### config.mk
export PLATFORM = asap7
export DESIGN_NAME = vc_lru_ctrl_flat
export DESIGN_NICKNAME = d
export VERILOG_FILES = /design/src/rtl/vc_lru_ctrl_pkg.sv /design/src/rtl/vc_lru_ctrl_if.sv /design/src/rtl/vc_lru_reorder.sv /design/src/rtl/vc_lru_ctrl.sv /design/src/flat_wrapper.sv
export SDC_FILE = /design/constraint.sdc
export NUM_CORES = 1
export LEC_CHECK = 0
export BUFFER_PORTS_ARGS = -buffer_cell BUFx2_ASAP7_75t_R
export CAP_MARGIN = 20
export CORE_ASPECT_RATIO = 1.25
export CORE_MARGIN = 0.75
export CORE_UTILIZATION = 39
export CORNER = TC
export DETAILED_ROUTE_END_ITERATION = 8
export PLACE_DENSITY = 0.66
export SLEW_MARGIN = 40
export SYNTH_ARGS = -nofsm -noshare
export SYNTH_HDL_FRONTEND = slang
export SYNTH_SLANG_ARGS = --single-unit
### constraint.sdc
# times in ps, capacitances in fF
create_clock -name clk -period 475 [get_ports clk]
set_input_delay 47.5 -clock clk [delete_from_list [all_inputs] [get_ports clk]]
set_output_delay 47.5 -clock clk [all_outputs]
set_load 10 [all_outputs]
### src/rtl/vc_lru_ctrl_pkg.sv
// Shared victim-cache LRU types: geometry constants, way/stack types, op and FSM state enums.
// Used by vc_lru_ctrl, vc_lru_reorder and the L2 LRU logic.
package lc3b_types;

  localparam int VC_WAYS = 8;
  localparam int VC_IDXW = 3;
  localparam int VC_LRUW = VC_WAYS * VC_IDXW;

  typedef logic [VC_IDXW-1:0] vc_way_t;
  typedef logic [VC_LRUW-1:0] vc_lru_t;

  typedef enum logic {
    VC_TOUCH  = 1'b0,
    VC_VICTIM = 1'b1
  } vc_lru_op_t;

  typedef enum logic [1:0] {
    IDLE   = 2'd0,
    SEARCH = 2'd1,
    WRITE  = 2'd2,
    DONE   = 2'd3
  } vc_lru_state_t;

endpackage

### src/rtl/vc_lru_ctrl_if.sv
// Request and LRU-array bus between the VC control FSM (master) and vc_lru_ctrl (slave).
// Handshake: req is sampled only while busy=0; once taken, ack pulses for one cycle on completion,
// and lru_wdata is meaningful only in the cycle lru_write=1.
interface vc_lru_ctrl_if #(
  parameter int IDXW = lc3b_types::VC_IDXW,
  parameter int LRUW = lc3b_types::VC_LRUW
);
  logic            req;
  logic            op;
  logic [IDXW-1:0] way_in;
  logic            busy;
  logic            ack;
  logic [IDXW-1:0] victim_way;
  logic [LRUW-1:0] lru_rdata;
  logic            lru_write;
  logic [LRUW-1:0] lru_wdata;

  modport master (
    output req, op, way_in, lru_rdata,
    input  busy, ack, victim_way, lru_write, lru_wdata
  );

  modport slave (
    input  req, op, way_in, lru_rdata,
    output busy, ack, victim_way, lru_write, lru_wdata
  );
endinterface

### src/rtl/vc_lru_reorder.sv
// Combinational LRU stack reorder: move target to slot 0 and shift slots 0..pos-1 down by one.
// Slots above pos are untouched; shared with the L2 LRU logic.
module vc_lru_reorder #(
  parameter int WAYS = 8,
  parameter int IDXW = 3,
  localparam int LRUW = WAYS * IDXW
) (
  input  logic [LRUW-1:0] stk,
  input  logic [IDXW-1:0] pos,
  input  logic [IDXW-1:0] target,
  output logic [LRUW-1:0] new_stk
);

  always_comb begin
    new_stk = stk;
    new_stk[IDXW-1:0] = target;
    for (int k = 1; k < WAYS; k++) begin
      if (k <= int'(pos)) begin
        new_stk[k*IDXW +: IDXW] = stk[(k-1)*IDXW +: IDXW];
      end
    end
  end

endmodule

### src/rtl/vc_lru_ctrl.sv
// Victim-cache LRU read/update controller: touch (make way MRU) and victim (return LRU way, make it MRU).
// Optional statistics (touch/victim counters, sticky stack_err) are built when VC_LRU_STATS_EN is defined.
module vc_lru_ctrl
  import lc3b_types::*;
#(
  parameter int WAYS = VC_WAYS,
  parameter int IDXW = VC_IDXW,
  localparam int LRUW = WAYS * IDXW
) (
  input  logic          clk,
  input  logic          rst,
  vc_lru_ctrl_if.slave  bus,
  output vc_lru_state_t state_dbg
`ifdef VC_LRU_STATS_EN
  ,
  output logic [15:0]   touch_cnt,
  output logic [15:0]   victim_cnt,
  output logic          stack_err
`endif
);

  vc_lru_state_t   state, state_nxt;
  vc_lru_op_t      op_q;
  logic [IDXW-1:0] tgt_q;
  logic [LRUW-1:0] stk_q;
  logic [IDXW-1:0] pos_q;
  logic [IDXW-1:0] pos_c;
  logic [IDXW-1:0] victim_q;
  logic [LRUW-1:0] wdata_q;
  logic [LRUW-1:0] new_stk;

  // State register
  always_ff @(posedge clk or posedge rst) begin
    if (rst) state <= IDLE;
    else     state <= state_nxt;
  end

  // Next-state logic
  always_comb begin
    state_nxt = state;
    case (state)
      IDLE:    if (bus.req) state_nxt = SEARCH;
      SEARCH:  state_nxt = WRITE;
      WRITE:   state_nxt = DONE;
      DONE:    state_nxt = IDLE;
      default: state_nxt = IDLE;
    endcase
  end

  // Outputs; lru_write decodes straight from state so reset drops it without a clock edge
  always_comb begin
    state_dbg      = state;
    bus.busy       = (state != IDLE);
    bus.ack        = (state == DONE);
    bus.lru_write  = (state == WRITE);
    bus.lru_wdata  = (state == WRITE) ? new_stk : wdata_q;
    bus.victim_way = victim_q;
  end

  // Lowest matching slot wins; a corrupt stack with no match falls back to the LRU slot
  always_comb begin
    pos_c = IDXW'(WAYS - 1);
    for (int i = WAYS - 1; i >= 0; i--) begin
      if (stk_q[i*IDXW +: IDXW] == tgt_q) pos_c = IDXW'(i);
    end
  end

  vc_lru_reorder #(.WAYS(WAYS), .IDXW(IDXW)) u_reorder (
    .stk     (stk_q),
    .pos     (pos_q),
    .target  (tgt_q),
    .new_stk (new_stk)
  );

  // Victim target is resolved at request time, so SEARCH treats both ops identically
  always_ff @(posedge clk or posedge rst) begin
    if (rst) begin
      op_q     <= VC_TOUCH;
      tgt_q    <= '0;
      stk_q    <= '0;
      pos_q    <= '0;
      victim_q <= '0;
      wdata_q  <= '0;
    end else begin
      case (state)
        IDLE: begin
          if (bus.req) begin
            op_q  <= vc_lru_op_t'(bus.op);
            tgt_q <= bus.op ? bus.lru_rdata[LRUW-1 -: IDXW] : bus.way_in;
            stk_q <= bus.lru_rdata;
          end
        end
        SEARCH: begin
          pos_q <= pos_c;
          if (op_q == VC_VICTIM) victim_q <= tgt_q;
        end
        WRITE:   wdata_q <= new_stk;
        default: ;
      endcase
    end
  end

`ifdef VC_LRU_STATS_EN
  logic hit_c;

  always_comb begin
    hit_c = 1'b0;
    for (int i = 0; i < WAYS; i++) begin
      if (stk_q[i*IDXW +: IDXW] == tgt_q) hit_c = 1'b1;
    end
  end

  always_ff @(posedge clk or posedge rst) begin
    if (rst) begin
      touch_cnt  <= '0;
      victim_cnt <= '0;
      stack_err  <= 1'b0;
    end else begin
      if (state == SEARCH && !hit_c) stack_err <= 1'b1;
      if (state == DONE) begin
        if (op_q == VC_VICTIM) victim_cnt <= victim_cnt + 16'd1;
        else                   touch_cnt  <= touch_cnt + 16'd1;
      end
    end
  end
`endif

endmodule

### src/flat_wrapper.sv
// flat-port wrapper written by rule: the top's interface ports become plain ports
module vc_lru_ctrl_flat import lc3b_types::*;
#(
  parameter int WAYS = VC_WAYS,
  parameter int IDXW = VC_IDXW,
  localparam int LRUW = WAYS * IDXW
)
  (clk, rst, state_dbg, bus_req, bus_op, bus_way_in, bus_lru_rdata, bus_busy, bus_ack, bus_victim_way, bus_lru_write, bus_lru_wdata);
  vc_lru_ctrl_if #(.IDXW(IDXW)) bus_i ();
  input  logic clk;
  input  logic rst;
  output vc_lru_state_t state_dbg;
  input wire logic [$bits(bus_i.req)-1:0] bus_req;
  input wire logic [$bits(bus_i.op)-1:0] bus_op;
  input wire logic [$bits(bus_i.way_in)-1:0] bus_way_in;
  input wire logic [$bits(bus_i.lru_rdata)-1:0] bus_lru_rdata;
  output wire logic [$bits(bus_i.busy)-1:0] bus_busy;
  output wire logic [$bits(bus_i.ack)-1:0] bus_ack;
  output wire logic [$bits(bus_i.victim_way)-1:0] bus_victim_way;
  output wire logic [$bits(bus_i.lru_write)-1:0] bus_lru_write;
  output wire logic [$bits(bus_i.lru_wdata)-1:0] bus_lru_wdata;
  assign bus_i.req = bus_req;
  assign bus_i.op = bus_op;
  assign bus_i.way_in = bus_way_in;
  assign bus_i.lru_rdata = bus_lru_rdata;
  assign bus_busy = bus_i.busy;
  assign bus_ack = bus_i.ack;
  assign bus_victim_way = bus_i.victim_way;
  assign bus_lru_write = bus_i.lru_write;
  assign bus_lru_wdata = bus_i.lru_wdata;
  vc_lru_ctrl #(.WAYS(WAYS), .IDXW(IDXW)) u_core (.clk(clk), .rst(rst), .bus(bus_i), .state_dbg(state_dbg));
endmodule
### asap7_excerpts/config.mk
# From asap7/config.mk (excerpt)
# A value set with ?= is a default, which the design's own settings replace.
export DONT_USE_CELLS          = *x1p*_ASAP7* *xp*_ASAP7*
export DONT_USE_CELLS          += SDF* ICG*
export IO_PLACER_H             ?= M4
export IO_PLACER_V             ?= M5
export MIN_ROUTING_LAYER       ?= M2
export MIN_CLK_ROUTING_LAYER   ?= M4
export MAX_ROUTING_LAYER       ?= M7
### asap7_excerpts/tech.lef
# From asap7/lef/asap7_tech_1x_201209.lef (excerpt)
LAYER M1
  TYPE ROUTING ;
  DIRECTION VERTICAL ;
  PITCH 0.036 ;
  WIDTH 0.018 ;
END M1
LAYER M2
  TYPE ROUTING ;
  DIRECTION HORIZONTAL ;
  WIDTH 0.018 ;
  PITCH 0.045 0.036 ;
END M2
LAYER M3
  TYPE ROUTING ;
  DIRECTION VERTICAL ;
  PITCH 0.036 ;
  WIDTH 0.018 ;
END M3
LAYER M4
  TYPE ROUTING ;
  DIRECTION HORIZONTAL ;
  PITCH 0.048 ;
  WIDTH 0.024 ;
END M4
LAYER M5
  TYPE ROUTING ;
  DIRECTION VERTICAL ;
  PITCH 0.048 ;
  WIDTH 0.024 ;
END M5
LAYER M6
  TYPE ROUTING ;
  DIRECTION HORIZONTAL ;
  PITCH 0.064 ;
  WIDTH 0.032 ;
END M6
LAYER M7
  TYPE ROUTING ;
  DIRECTION VERTICAL ;
  PITCH 0.064 ;
  WIDTH 0.032 ;
  TYPE ROUTING ;
  DIRECTION VERTICAL ;
END M7
# From asap7/lef/asap7sc7p5t_28_R_1x_220121a.lef (excerpt)
SITE asap7sc7p5t
  CLASS CORE ;
  SIZE 0.054 BY 0.270 ;
END asap7sc7p5t
### asap7_excerpts/setRC.tcl
# From asap7/setRC.tcl (excerpt)
# kohm/um and fF/um, for estimates until the routed wires are extracted.
set_layer_rc -layer M2 -resistance 4.62311E-02 -capacitance 1.84542E-01
set_layer_rc -layer M3 -resistance 3.63251E-02 -capacitance 1.53955E-01
set_layer_rc -layer M4 -resistance 2.03083E-02 -capacitance 1.89434E-01
set_layer_rc -layer M5 -resistance 1.93005E-02 -capacitance 1.71593E-01
set_layer_rc -layer M6 -resistance 1.18619E-02 -capacitance 1.76146E-01
set_layer_rc -layer M7 -resistance 1.25311E-02 -capacitance 1.47030E-01
set_wire_rc -signal -resistance 3.23151E-02 -capacitance 1.73323E-01
set_wire_rc -clock -resistance 5.13971E-02 -capacitance 1.44549E-01
### asap7_excerpts/cells.lib
/* Parts of the Liberty data used for synthesis and timing (excerpt, values as in the source).
   Cells: for some kinds of gate, the type with the most instances after synthesis of run 1. It also
   covers part of the worst setup path after synthesis of run 1. Delay tables are given for some
   arcs of that path, cut to the rows and columns near its slews and loads. Where several tables fit
   an arc's edges, the slowest sets its delay; tables that set no delay on this path are left out.
   Further tables are examples, with their first few index points only. Units and nominal
   conditions, the same in each file, are given once. Other cells, attributes and tables are
   omitted. */
/* asap7/lib/NLDM/asap7sc7p5t_AO_RVT_TT_nldm_211120.lib.gz */
library (asap7sc7p5t_AO_RVT_TT_nldm_211120) {
  delay_model : table_lookup;
  capacitive_load_unit (1,ff);
  leakage_power_unit : "1pW";
  time_unit : "1ps";
  voltage_unit : "1V";
  nom_temperature : 25;
  nom_voltage : 0.7;
  operating_conditions (PVT_0P7V_25C) {
    process : 1;
    temperature : 25;
    voltage : 0.7;
  }
  lu_table_template (delay_template_7x7_x1) {
    variable_1 : input_net_transition;
    variable_2 : total_output_net_capacitance;
  }
  cell (AO21x1_ASAP7_75t_R) {
    area : 0.08748;
    pin (Y) {
      direction : output;
      function : "(A1 * A2) + (B)";
      max_capacitance : 46.08;
      timing () {
        related_pin : "B";
        timing_sense : positive_unate;
        timing_type : combinational;
        when : "(!A1 * A2)";
        cell_fall (delay_template_7x7_x1) {
          index_1 ("10, 20");
          index_2 ("5.76, 11.52");
          values ( \
            "40.0511, 58.8442", \
            "42.6057, 61.4042" \
          );
        }
      }
    }
    pin (A1) {
      direction : input;
      capacitance : 0.556025;
    }
    pin (A2) {
      direction : input;
      capacitance : 0.57002;
    }
    pin (B) {
      direction : input;
      capacitance : 0.570737;
    }
  }
}
/* asap7/lib/NLDM/asap7sc7p5t_INVBUF_RVT_TT_nldm_220122.lib.gz */
library (asap7sc7p5t_INVBUF_RVT_TT_nldm_211120) {
  lu_table_template (delay_template_7x7_x1) {
    variable_1 : input_net_transition;
    variable_2 : total_output_net_capacitance;
  }
  cell (BUFx6f_ASAP7_75t_R) {
    area : 0.1458;
    pin (Y) {
      direction : output;
      function : "A";
      max_capacitance : 184.32;
      timing () {
        related_pin : "A";
        timing_sense : positive_unate;
        timing_type : combinational;
        cell_rise (delay_template_7x7_x1) {
          index_1 ("20, 40");
          index_2 ("2.88, 5.76, 11.52, 23.04");
          values ( \
            "19.7255, 22.1322, 26.3731, 34.3126", \
            "24.7103, 27.1907, 31.4782, 39.4574" \
          );
        }
      }
    }
    pin (A) {
      direction : input;
      capacitance : 1.20287;
    }
  }
  cell (INVx1_ASAP7_75t_R) {
    area : 0.04374;
    leakage_power () {
      value : 51.1588;
    }
    pin (Y) {
      direction : output;
      function : "!A";
      max_capacitance : 46.08;
    }
    pin (A) {
      direction : input;
      capacitance : 0.619928;
    }
  }
  cell (INVx8_ASAP7_75t_R) {
    area : 0.1458;
    pin (Y) {
      direction : output;
      function : "!A";
      max_capacitance : 368.64;
      timing () {
        related_pin : "A";
        timing_sense : negative_unate;
        timing_type : combinational;
        cell_fall (delay_template_7x7_x1) {
          index_1 ("10, 20, 40");
          index_2 ("11.52, 23.04");
          values ( \
            "10.2272, 15.1179", \
            "13.3265, 18.5526", \
            "17.6664, 24.704" \
          );
        }
      }
    }
    pin (A) {
      direction : input;
      capacitance : 4.61057;
    }
  }
}
/* asap7/lib/NLDM/asap7sc7p5t_OA_RVT_TT_nldm_211120.lib.gz */
library (asap7sc7p5t_OA_RVT_TT_nldm_211120) {
  cell (OA21x2_ASAP7_75t_R) {
    area : 0.10206;
    leakage_power () {
      value : 177.822;
    }
    pin (Y) {
      direction : output;
      function : "(A1 * B) + (A2 * B)";
      max_capacitance : 92.16;
    }
    pin (A1) {
      direction : input;
      capacitance : 0.554684;
    }
    pin (A2) {
      direction : input;
      capacitance : 0.584891;
    }
    pin (B) {
      direction : input;
      capacitance : 0.572654;
    }
  }
}
/* asap7/lib/NLDM/asap7sc7p5t_SEQ_RVT_TT_nldm_220123.lib */
library (asap7sc7p5t_SEQ_RVT_TT_nldm_220123) {
  lu_table_template (delay_template_7x7) {
    variable_1 : input_net_transition;
    variable_2 : total_output_net_capacitance;
  }
  power_lut_template (passive_power_template_7x1) {
    variable_1 : input_transition_time;
  }
  cell (DFFASRHQNx1_ASAP7_75t_R) {
    area : 0.37908;
    leakage_power () {
      value : 288.555;
    }
    pin (QN) {
      direction : output;
      function : "IQN";
      max_capacitance : 46.08;
      timing () {
        related_pin : "CLK";
        timing_sense : non_unate;
        timing_type : rising_edge;
        cell_rise (delay_template_7x7) {
          index_1 ("5, 10, 20");
          index_2 ("0.72, 1.44, 2.88");
          values ( \
            "51.286, 56.4726, 65.0016", \
            "53.0107, 58.1956, 66.7304", \
            "56.3661, 61.5683, 70.0939" \
          );
        }
      }
    }
    pin (CLK) {
      direction : input;
      capacitance : 0.462899;
      internal_power () {
        when : "(!D * !RESETN * !SETN * !QN)";
        rise_power (passive_power_template_7x1) {
          index_1 ("5, 10");
          values ( \
            "0.267014, 0.264108" \
          );
        }
      }
    }
    pin (D) {
      direction : input;
      capacitance : 0.561679;
    }
    pin (RESETN) {
      direction : input;
      capacitance : 0.73979;
    }
    pin (SETN) {
      direction : input;
      capacitance : 1.07945;
    }
    ff (IQN,IQNN) {
      clear : "!SETN";
      clocked_on : "CLK";
      next_state : "!D";
      preset : "!RESETN";
    }
  }
}
/* asap7/lib/NLDM/asap7sc7p5t_SIMPLE_RVT_TT_nldm_211120.lib.gz */
library (asap7sc7p5t_SIMPLE_RVT_TT_nldm_211120) {
  lu_table_template (delay_template_7x7_x1) {
    variable_1 : input_net_transition;
    variable_2 : total_output_net_capacitance;
  }
  power_lut_template (power_template_7x7_x1) {
    variable_1 : input_transition_time;
    variable_2 : total_output_net_capacitance;
  }
  cell (NAND2x1_ASAP7_75t_R) {
    area : 0.08748;
    leakage_power () {
      value : 91.2355;
    }
    pin (Y) {
      direction : output;
      function : "(!A) + (!B)";
      max_capacitance : 46.08;
      internal_power () {
        related_pin : "B";
        rise_power (power_template_7x7_x1) {
          index_1 ("5, 10");
          index_2 ("0.72, 1.44, 2.88");
          values ( \
            "0.193895, 0.201608, 0.207855", \
            "0.186267, 0.19231, 0.1993" \
          );
        }
      }
    }
    pin (A) {
      direction : input;
      capacitance : 0.990183;
    }
    pin (B) {
      direction : input;
      capacitance : 0.990331;
    }
  }
  cell (NAND2x2_ASAP7_75t_R) {
    area : 0.1458;
    pin (Y) {
      direction : output;
      function : "(!A) + (!B)";
      max_capacitance : 92.16;
      timing () {
        related_pin : "A";
        timing_sense : negative_unate;
        timing_type : combinational;
        cell_rise (delay_template_7x7_x1) {
          index_1 ("10, 20");
          index_2 ("5.76, 11.52");
          values ( \
            "20.89, 32.3737", \
            "24.5359, 36.0475" \
          );
        }
      }
    }
    pin (A) {
      direction : input;
      capacitance : 1.92205;
    }
    pin (B) {
      direction : input;
      capacitance : 2.03952;
    }
  }
}
== Use of the excerpt's cells after synthesis of run 1 ==
{| class="wikitable"
|+ Instances and area
! cell type !! number !! area of all instances (sq um)
|-
| DFFASRHQNx1 || 60 || 22.745
|-
| NAND2x1 || 43 || 3.762
|-
| INVx1 || 39 || 1.706
|-
| OA21x2 || 29 || 2.960
|-
| AO21x1 || 18 || 1.575
|-
| BUFx6f || 4 || 0.583
|-
| INVx8 || 1 || 0.146
|-
| NAND2x2 || 1 || 0.146
|-
| other types (22) || 118 || 13.180
|-
| all cells || 313 || 46.802
|}

== Slew, load and delay along the worst setup path after synthesis of run 1 ==
No wires, ideal clock.

* Path type: register to output
* Launch clock arrival: 0.0 ps

{| class="wikitable"
|+ Arcs
! cell type !! pins !! edges !! input slew (ps) !! fanout !! output load (fF) !! arc delay (ps)
|-
| DFFASRHQNx1 || CLK->QN || rise->rise || 0.0 || 1 || 1.20 || 53.0
|-
| BUFx6f || A->Y || rise->rise || 23.9 || 6 || 8.63 || 25.2
|-
| INVx8 || A->Y || rise->fall || 17.2 || 9 || 15.72 || 14.3
|-
| NAND2x2 || A->Y || fall->rise || 17.7 || 8 || 6.25 || 24.7
|-
| INVx4 || A->Y || rise->fall || 37.8 || 10 || 5.90 || 17.1
|-
| BUFx12f || A->Y || fall->fall || 18.8 || 10 || 13.54 || 24.3
|-
| OA211x2 || B->Y || fall->fall || 13.6 || 1 || 0.57 || 35.6
|-
| AO21x1 || B->Y || fall->fall || 12.6 || 2 || 10.56 || 56.4
|}

* Data arrival time: 250.6 ps
* Required time: 427.5 ps
* Slack: 176.9 ps

==> key figures, run 1 <==
Final layout
  – Final instance area: 57.4 sq um
  – Commonest non-fill, non-tap cell in the layout: BUFx2
  – Most frequent cells in the layout: BUFx2, DFFASRHQNx1, TIEHIx1
  – P&R area growth vs syn: 22.6%
  – Share of cells above drive strength 1: 39.4%
  – Post-layout net count: 463
  – Diode count: 0

Clock tree
  – CTS tree: built
  – CTS Buf Count: 9
  – Root Driver: BUFx4
  – Worst-path clk slew: 22 ps
  – CTS max path bufs: 2
  – Setup bufs post-CTS: 0
  – Clk sink count: 60
  – Htree depth: 3
  – Worst-Skew Late Latency: 62 ps

Setup path
  – CP arrival: 378 ps
  – Max incr delay on CP: 107 ps
  – CP Cell Sequence: NAND2x2, INVx4, OA211x2, AO21x1, BUFx2
  – CP Max Fanout: 19
  – CP Class: register to output port
  – Crit path from: u_core.state_dbg[0]$_DFFE_PP0P_
  – CP Capture Type: output port
  – Reg2reg start: u_core.state_dbg[0]$_DFFE_PP0P_
  – Slowest-stage cell, CP: DFFASRHQNx1
  – Worst setup SP type: register
  – Worst Path Required: 428 ps

Die
  – Core area: 119 sq um
  – Die width: 11.3 um
  – Starting Density: 39.4%
  – IO Count: 63
  – Row count: 45
  – Die height: 13.7 um
  – Die area: 155 sq um

Timing
  – Setup TNS: 0 ps
  – Final setup fails: 0
  – Final worst path period share: 89.6%
  – RSZ-0062 raised after global routing: false
  – Clock skew: 3.97 ps
  – Slew Viols, Final: 0
  – Tightest Pin Transition: 134 ps
  – Slew margin rel.: 58.2%
  – Minimum clock period after layout: 426 ps
  – Fmax: 2350 MHz
  – Final Hold Fails: 0

Route
  – Starting DRT DRC Count: 60
  – Post-route ant nets: 0
  – DRT Wirelength: 919 um
  – Via count: 3,151
  – Drt drc: 0
  – DR vias/cell: 5.98
  – Drt first pass iters: 3
  – Drt wl/cell: 1.74 um

Status
  – Status: complete, no violations

Placed design
  – Dpl cell area: 54.8 sq um
  – DP HPWL: 688 um
  – I/O Buffers: 62
  – Routability cong.: 0.543

Power and ir drop
  – PD cells: 20,900 nW/um^2
  – Worst VDD drop: 5.30 mV
  – P_leak: 37.0 nW
  – Overall power: 0.00120 W

Hold path
  – Worst hold path class: primary input to register
  – Worst hold start: bus_lru_rdata[2]

Synthesis
  – Number of synthesized register bits: 60
  – Ys Warns: 1
  – Seq/Total Area, Yosys: 48.6%
  – Cell Area, Synth: 46.8 sq um
  – Synthesized area per cell: 0.150 sq um
  – Unique masters post-synth: 30
  – Mapped Cells: 313

GRT
  – Grt total ovfl: 0
  – Largest net degree at the start of global routing: 61
  – First-pass GRT wire length: 1460 um
  – Global-route usage over all layers: 7.50%
  – Vias in the first global route: 2,978

Job
  – MaxCap Viol Count: 0
==> state kept, by name, indices dropped and copies added, names as in the netlist <==
| register | flops |
|---|---|
| u_core.stk_q | 24 |
| u_core.wdata_q | 24 |
| u_core.bus.victim_way | 3 |
| u_core.pos_q | 3 |
| u_core.tgt_q | 3 |
| u_core.state_dbg | 2 |
| u_core.op_q | 1 |
==> Yosys cell counts (all sizes together) <==
master / number / area share [%]
AND2: 2 / 0.37
AND3: 9 / 1.7
AO21: 26 / 5.1
AO22: 1 / 0.31
AOI21: 6 / 1.5
BUF: 18 / 4.0
DFFASRHQN: 60 / 49
INV: 42 / 4.3
NAND2: 44 / 8.3
NOR2: 4 / 0.75
NOR3: 1 / 0.34
OA21: 29 / 6.3
OA211: 22 / 5.5
OAI21: 5 / 1.2
OAI22: 2 / 0.62
OR2: 2 / 0.37
OR3: 17 / 3.2
OR4: 1 / 0.22
TIEHI: 1 / 0.093
XNOR2: 6 / 2.1
XOR2: 15 / 5.1
==> per-stage QoR <==
stage,cells,worst slack (ps),util (%),hold WS [ps]
floorplan,372,177,-,58.0
global placement,507,94.2,46.1,55.6
detailed placement,507,88.2,46.1,57.0
CTS,523,18.5,47.7,4.42
global route,527,32.4,48.3,2.07
finish,527,49.3,48.3,5.73
==> power breakdown <==
group | leakage (nW) | internal [W] | switching [W]
clock network | 2.38 | 0.0000640 | 0.0000581
registers | 11.0 | 0.000267 | 0.0000888
logic | 23.6 | 0.000290 | 0.000434
total | 37.0 | 0.000620 | 0.000581
==> layer usage <==
layer	global-route usage, %	up-vias	wire [um]
M3	15.2	154	475
M2	16.4	1748	356
M7	0	-	0
M4	2.15	44	53
M5	2.89	0	34
M6	0	0	0
M1	-	1205	-
==> area by class of cell <==
class / instances / area (sq um)
fill: 642 / 61.4
sequential: 60 / 22.7
multi-input combinational: 193 / 20.2
timing repair buffer: 66 / 5.26
tap: 90 / 2.62
tie: 60 / 2.62
inverter: 42 / 2.03
clock buffer: 12 / 1.53
clock inverter: 4 / 0.335
==> worst max-delay path: cells and delay by family, from the launching register on <==
kind                   cells  cell delay (ps)
buffers and inverters      2               66
AO/OA/AOI/OAI              2               75
flip-flops                 1              107
AND/OR/NAND/NOR            1               61
==> path summary, 6_finish.rpt <==
path,endpoint,slack [ps],cells after the start
max in group asynchronous,u_core.tgt_q[1]$_DFFE_PP0P_,401,4
min,u_core.stk_q[2]$_DFFE_PP0P_,6,2
min in group asynchronous,u_core.wdata_q[14]$_DFF_PP0_,7,3
max reg2reg,u_core.stk_q[6]$_DFFE_PP0P_,162,5
max,bus_lru_wdata[4],49,5
min reg2reg,u_core.wdata_q[1]$_DFF_PP0_,56,1
==> cells by family (layout without fill, tap and decap cells) <==
| family | count (synthesis) | after routing | share of synthesized area [%] |
|---|---|---|---|
| AO/OA/AOI/OAI | 91 | 91 | 20.6 |
| AND/OR/NAND/NOR | 80 | 81 | 15.3 |
| flip-flops | 60 | 60 | 48.6 |
| buffers and inverters | 60 | 124 | 8.26 |
| XOR/XNOR | 21 | 21 | 7.20 |
| other | 1 | 60 | 0.0935 |
==> timing repair <==
action                     in CTS  in global routing
setup endpoints to repair       0                  1
gates resized for setup         0                  0
hold buffers                    0                  1
hold endpoints to repair        0                 13
(Power assumes the default switching activity.)
==> run 2: changes to the inputs <==
Settings changed: CORE_ASPECT_RATIO 1.25 to 1.1.
==> key figures, run 2 (synthesized netlist as in run 1, its figures left out) <==
Clock tree
  – Setup bufs post-CTS: 0 (unchanged)
  – Post-CTS Hold Buffers: 0 (unchanged)
  – Root Driver: BUFx4
  – PostCTS Resize Cnt: 0 (unchanged)
  – Worst-Skew Late Latency: 61 ps (-2 ps)
  – CTS tree: built
  – CTS max path bufs: 2 (unchanged)
  – Clk sink count: 60 (unchanged)
  – Htree depth: 3 (unchanged)
  – CTS Buf Count: 9 (unchanged)
  – Worst-path clk slew: 20 ps (-2 ps)

Placed design
  – Routability cong.: 0.563 (+3.7%)
  – Placed cell count: 502 (-0.99%)
  – I/O Buffers: 62 (unchanged)
  – Dpl cell area: 54.7 sq um (-0.19%)
  – DP HPWL: 690 um (+0.32%)

Timing
  – Fmax: 2430 MHz (+3.3%)
  – Final setup fails: 0 (unchanged)
  – WHS: 8.20 ps (+2.47 ps)
  – Final Hold Fails: 0 (unchanged)
  – Minimum clock period after layout: 412 ps (-13.7 ps)
  – Clock skew: 3.46 ps (-0.504 ps)
  – RSZ-0062 raised after global routing: false
  – Slew Viols, Final: 0 (unchanged)
  – Tightest Pin Transition: 133 ps (-0.590 ps)
  – Slew margin rel.: 58.4% (+0.18 points)
  – Setup TNS: 0 ps (unchanged)
  – Final worst path period share: 86.7% (-2.9 points)

GRT
  – First-pass GRT wire length: 1460 um (+0.27%)
  – Global-route usage over all layers: 7.78% (+0.28 points)
  – Vias in the first global route: 2,922 (-1.9%)
  – Largest net degree at the start of global routing: 40 (-34%)
  – Grt total ovfl: 0 (unchanged)

Die
  – Die area: 155 sq um (-0.13%)
  – Starting Density: 39.6% (+0.19 points)
  – Die width: 11.9 um (+5.7%)
  – Core area: 118 sq um (-0.48%)
  – Row count: 42 (-6.7%)
  – IO Count: 63 (unchanged)
  – Die height: 13.0 um (-5.5%)

Route
  – DR vias/cell: 6.20 (+3.7%)
  – Via count: 3,237 (+2.7%)
  – M4 wire length: 73 um (+38%)
  – Max Used Layer: M5
  – DRT Wirelength: 946 um (+2.9%)
  – M3 routed WL: 467 um (-1.7%)
  – Drt drc: 0 (unchanged)
  – Drt first pass iters: 2 (-1)
  – Drt wl/cell: 1.81 um (+3.9%)
  – DRT M2 WL: 368 um (+3.4%)
  – Starting DRT DRC Count: 106 (+77%)
  – Post-route ant nets: 0 (unchanged)

Setup path
  – CP Capture Type: output port
  – Crit-path most repeated cell: NAND2x1
  – CP arrival: 364 ps (-14 ps)
  – Max incr delay on CP: 111 ps (+4 ps)
  – CP Cell Sequence: NAND2x1, OR2x2, NAND2x1, OA211x2, AO21x1, BUFx2
  – CP Max Fanout: 15 (-4)
  – Worst Path Required: 428 ps (about the same)
  – CP Buf/Inv Count: 1 (-1)
  – Slowest-stage cell, CP: DFFASRHQNx1
  – CP Class: register to output port
  – Worst setup SP type: register
  – CP top delay family: flip-flops

Final layout
  – Share of cells above drive strength 1: 39.7% (+0.37 points)
  – Top Registers: u_core.stk_q: 24 flops, u_core.wdata_q: 24 flops
  – Storage cell area: 22.7 sq um (unchanged)
  – FILL cells: 646 (+0.62%)
  – Layout Utilization: 48.3% (about the same)
  – Most frequent cells in the layout: BUFx2, DFFASRHQNx1, TIEHIx1
  – Final instance area: 57.1 sq um (-0.53%)
  – P&R area growth vs syn: 22.0%
  – Non-Filler Instances: 522 (-0.95%)
  – Diode count: 0 (unchanged)
  – Post-layout net count: 464 (+0.22%)
  – Multi-input logic area: 20.1 sq um (-0.43%)
  – Commonest non-fill, non-tap cell in the layout: BUFx2

Power and ir drop
  – P_leak: 36.7 nW (-0.76%)
  – PD cells: 20,900 nW/um^2 (about the same)
  – Worst VDD drop: 8.18 mV (+54%)

Status
  – Status: complete, no violations

Hold path
  – Worst hold path class: primary input to register

Job
  – MaxCap Viol Count: 0 (unchanged)
## run 2: routing by layer
layer  track usage (%)  vias to the layer above
M1                   -                     1206
M2                18.3                     1814
M3                14.8                      173
M4                1.91                       44
M5                3.48                        0
M6                   0                        0
M7                   0                        -
## run 2: area by class of cell
| cell class | instances | area share, % |
|---|---|---|
| clock buffer | 16 | 3.14 |
| inverter | 42 | 3.52 |
| multi-input combinational | 192 | 35.3 |
| sequential | 60 | 39.8 |
| tap | 84 | 4.29 |
| tie | 60 | 4.60 |
| timing repair buffer | 68 | 9.30 |
## run 2: through the flow
stage / total power (W) / setup slack (ps)
floorplan: 0.000993 / 177
global placement: 0.00108 / 137
detailed placement: 0.00108 / 133
CTS: 0.00120 / 64.2
global route: 0.00124 / 50.3
finish: 0.00120 / 63.0
## run 2: report_power, final
part           internal [W]  switching, W  leakage [nW]  total, W
combinational      0.000289      0.000434          23.5  0.000724
sequential         0.000267     0.0000876          11.0  0.000355
clock             0.0000666     0.0000511          2.20  0.000118
total              0.000623      0.000573          36.7   0.00120
## run 2: path summary, 6_finish.rpt
check / from / end / slack [ps] / depth (start not counted)
hold reg to reg: u_core.wdata_q[1]$_DFF_PP0_ / u_core.wdata_q[1]$_DFF_PP0_ / 55 / 1
min in group asynchronous: rst / u_core.wdata_q[5]$_DFF_PP0_ / 19 / 4
setup reg to reg: u_core.state_dbg[0]$_DFFE_PP0P_ / u_core.stk_q[7]$_DFFE_PP0P_ / 135 / 3
max in group asynchronous: rst / u_core.stk_q[6]$_DFFE_PP0P_ / 318 / 7
setup / recovery: u_core.pos_q[2]$_DFFE_PP0P_ / bus_lru_wdata[3] / 63 / 6
hold / removal: bus_lru_rdata[0] / u_core.stk_q[0]$_DFFE_PP0P_ / 8 / 2
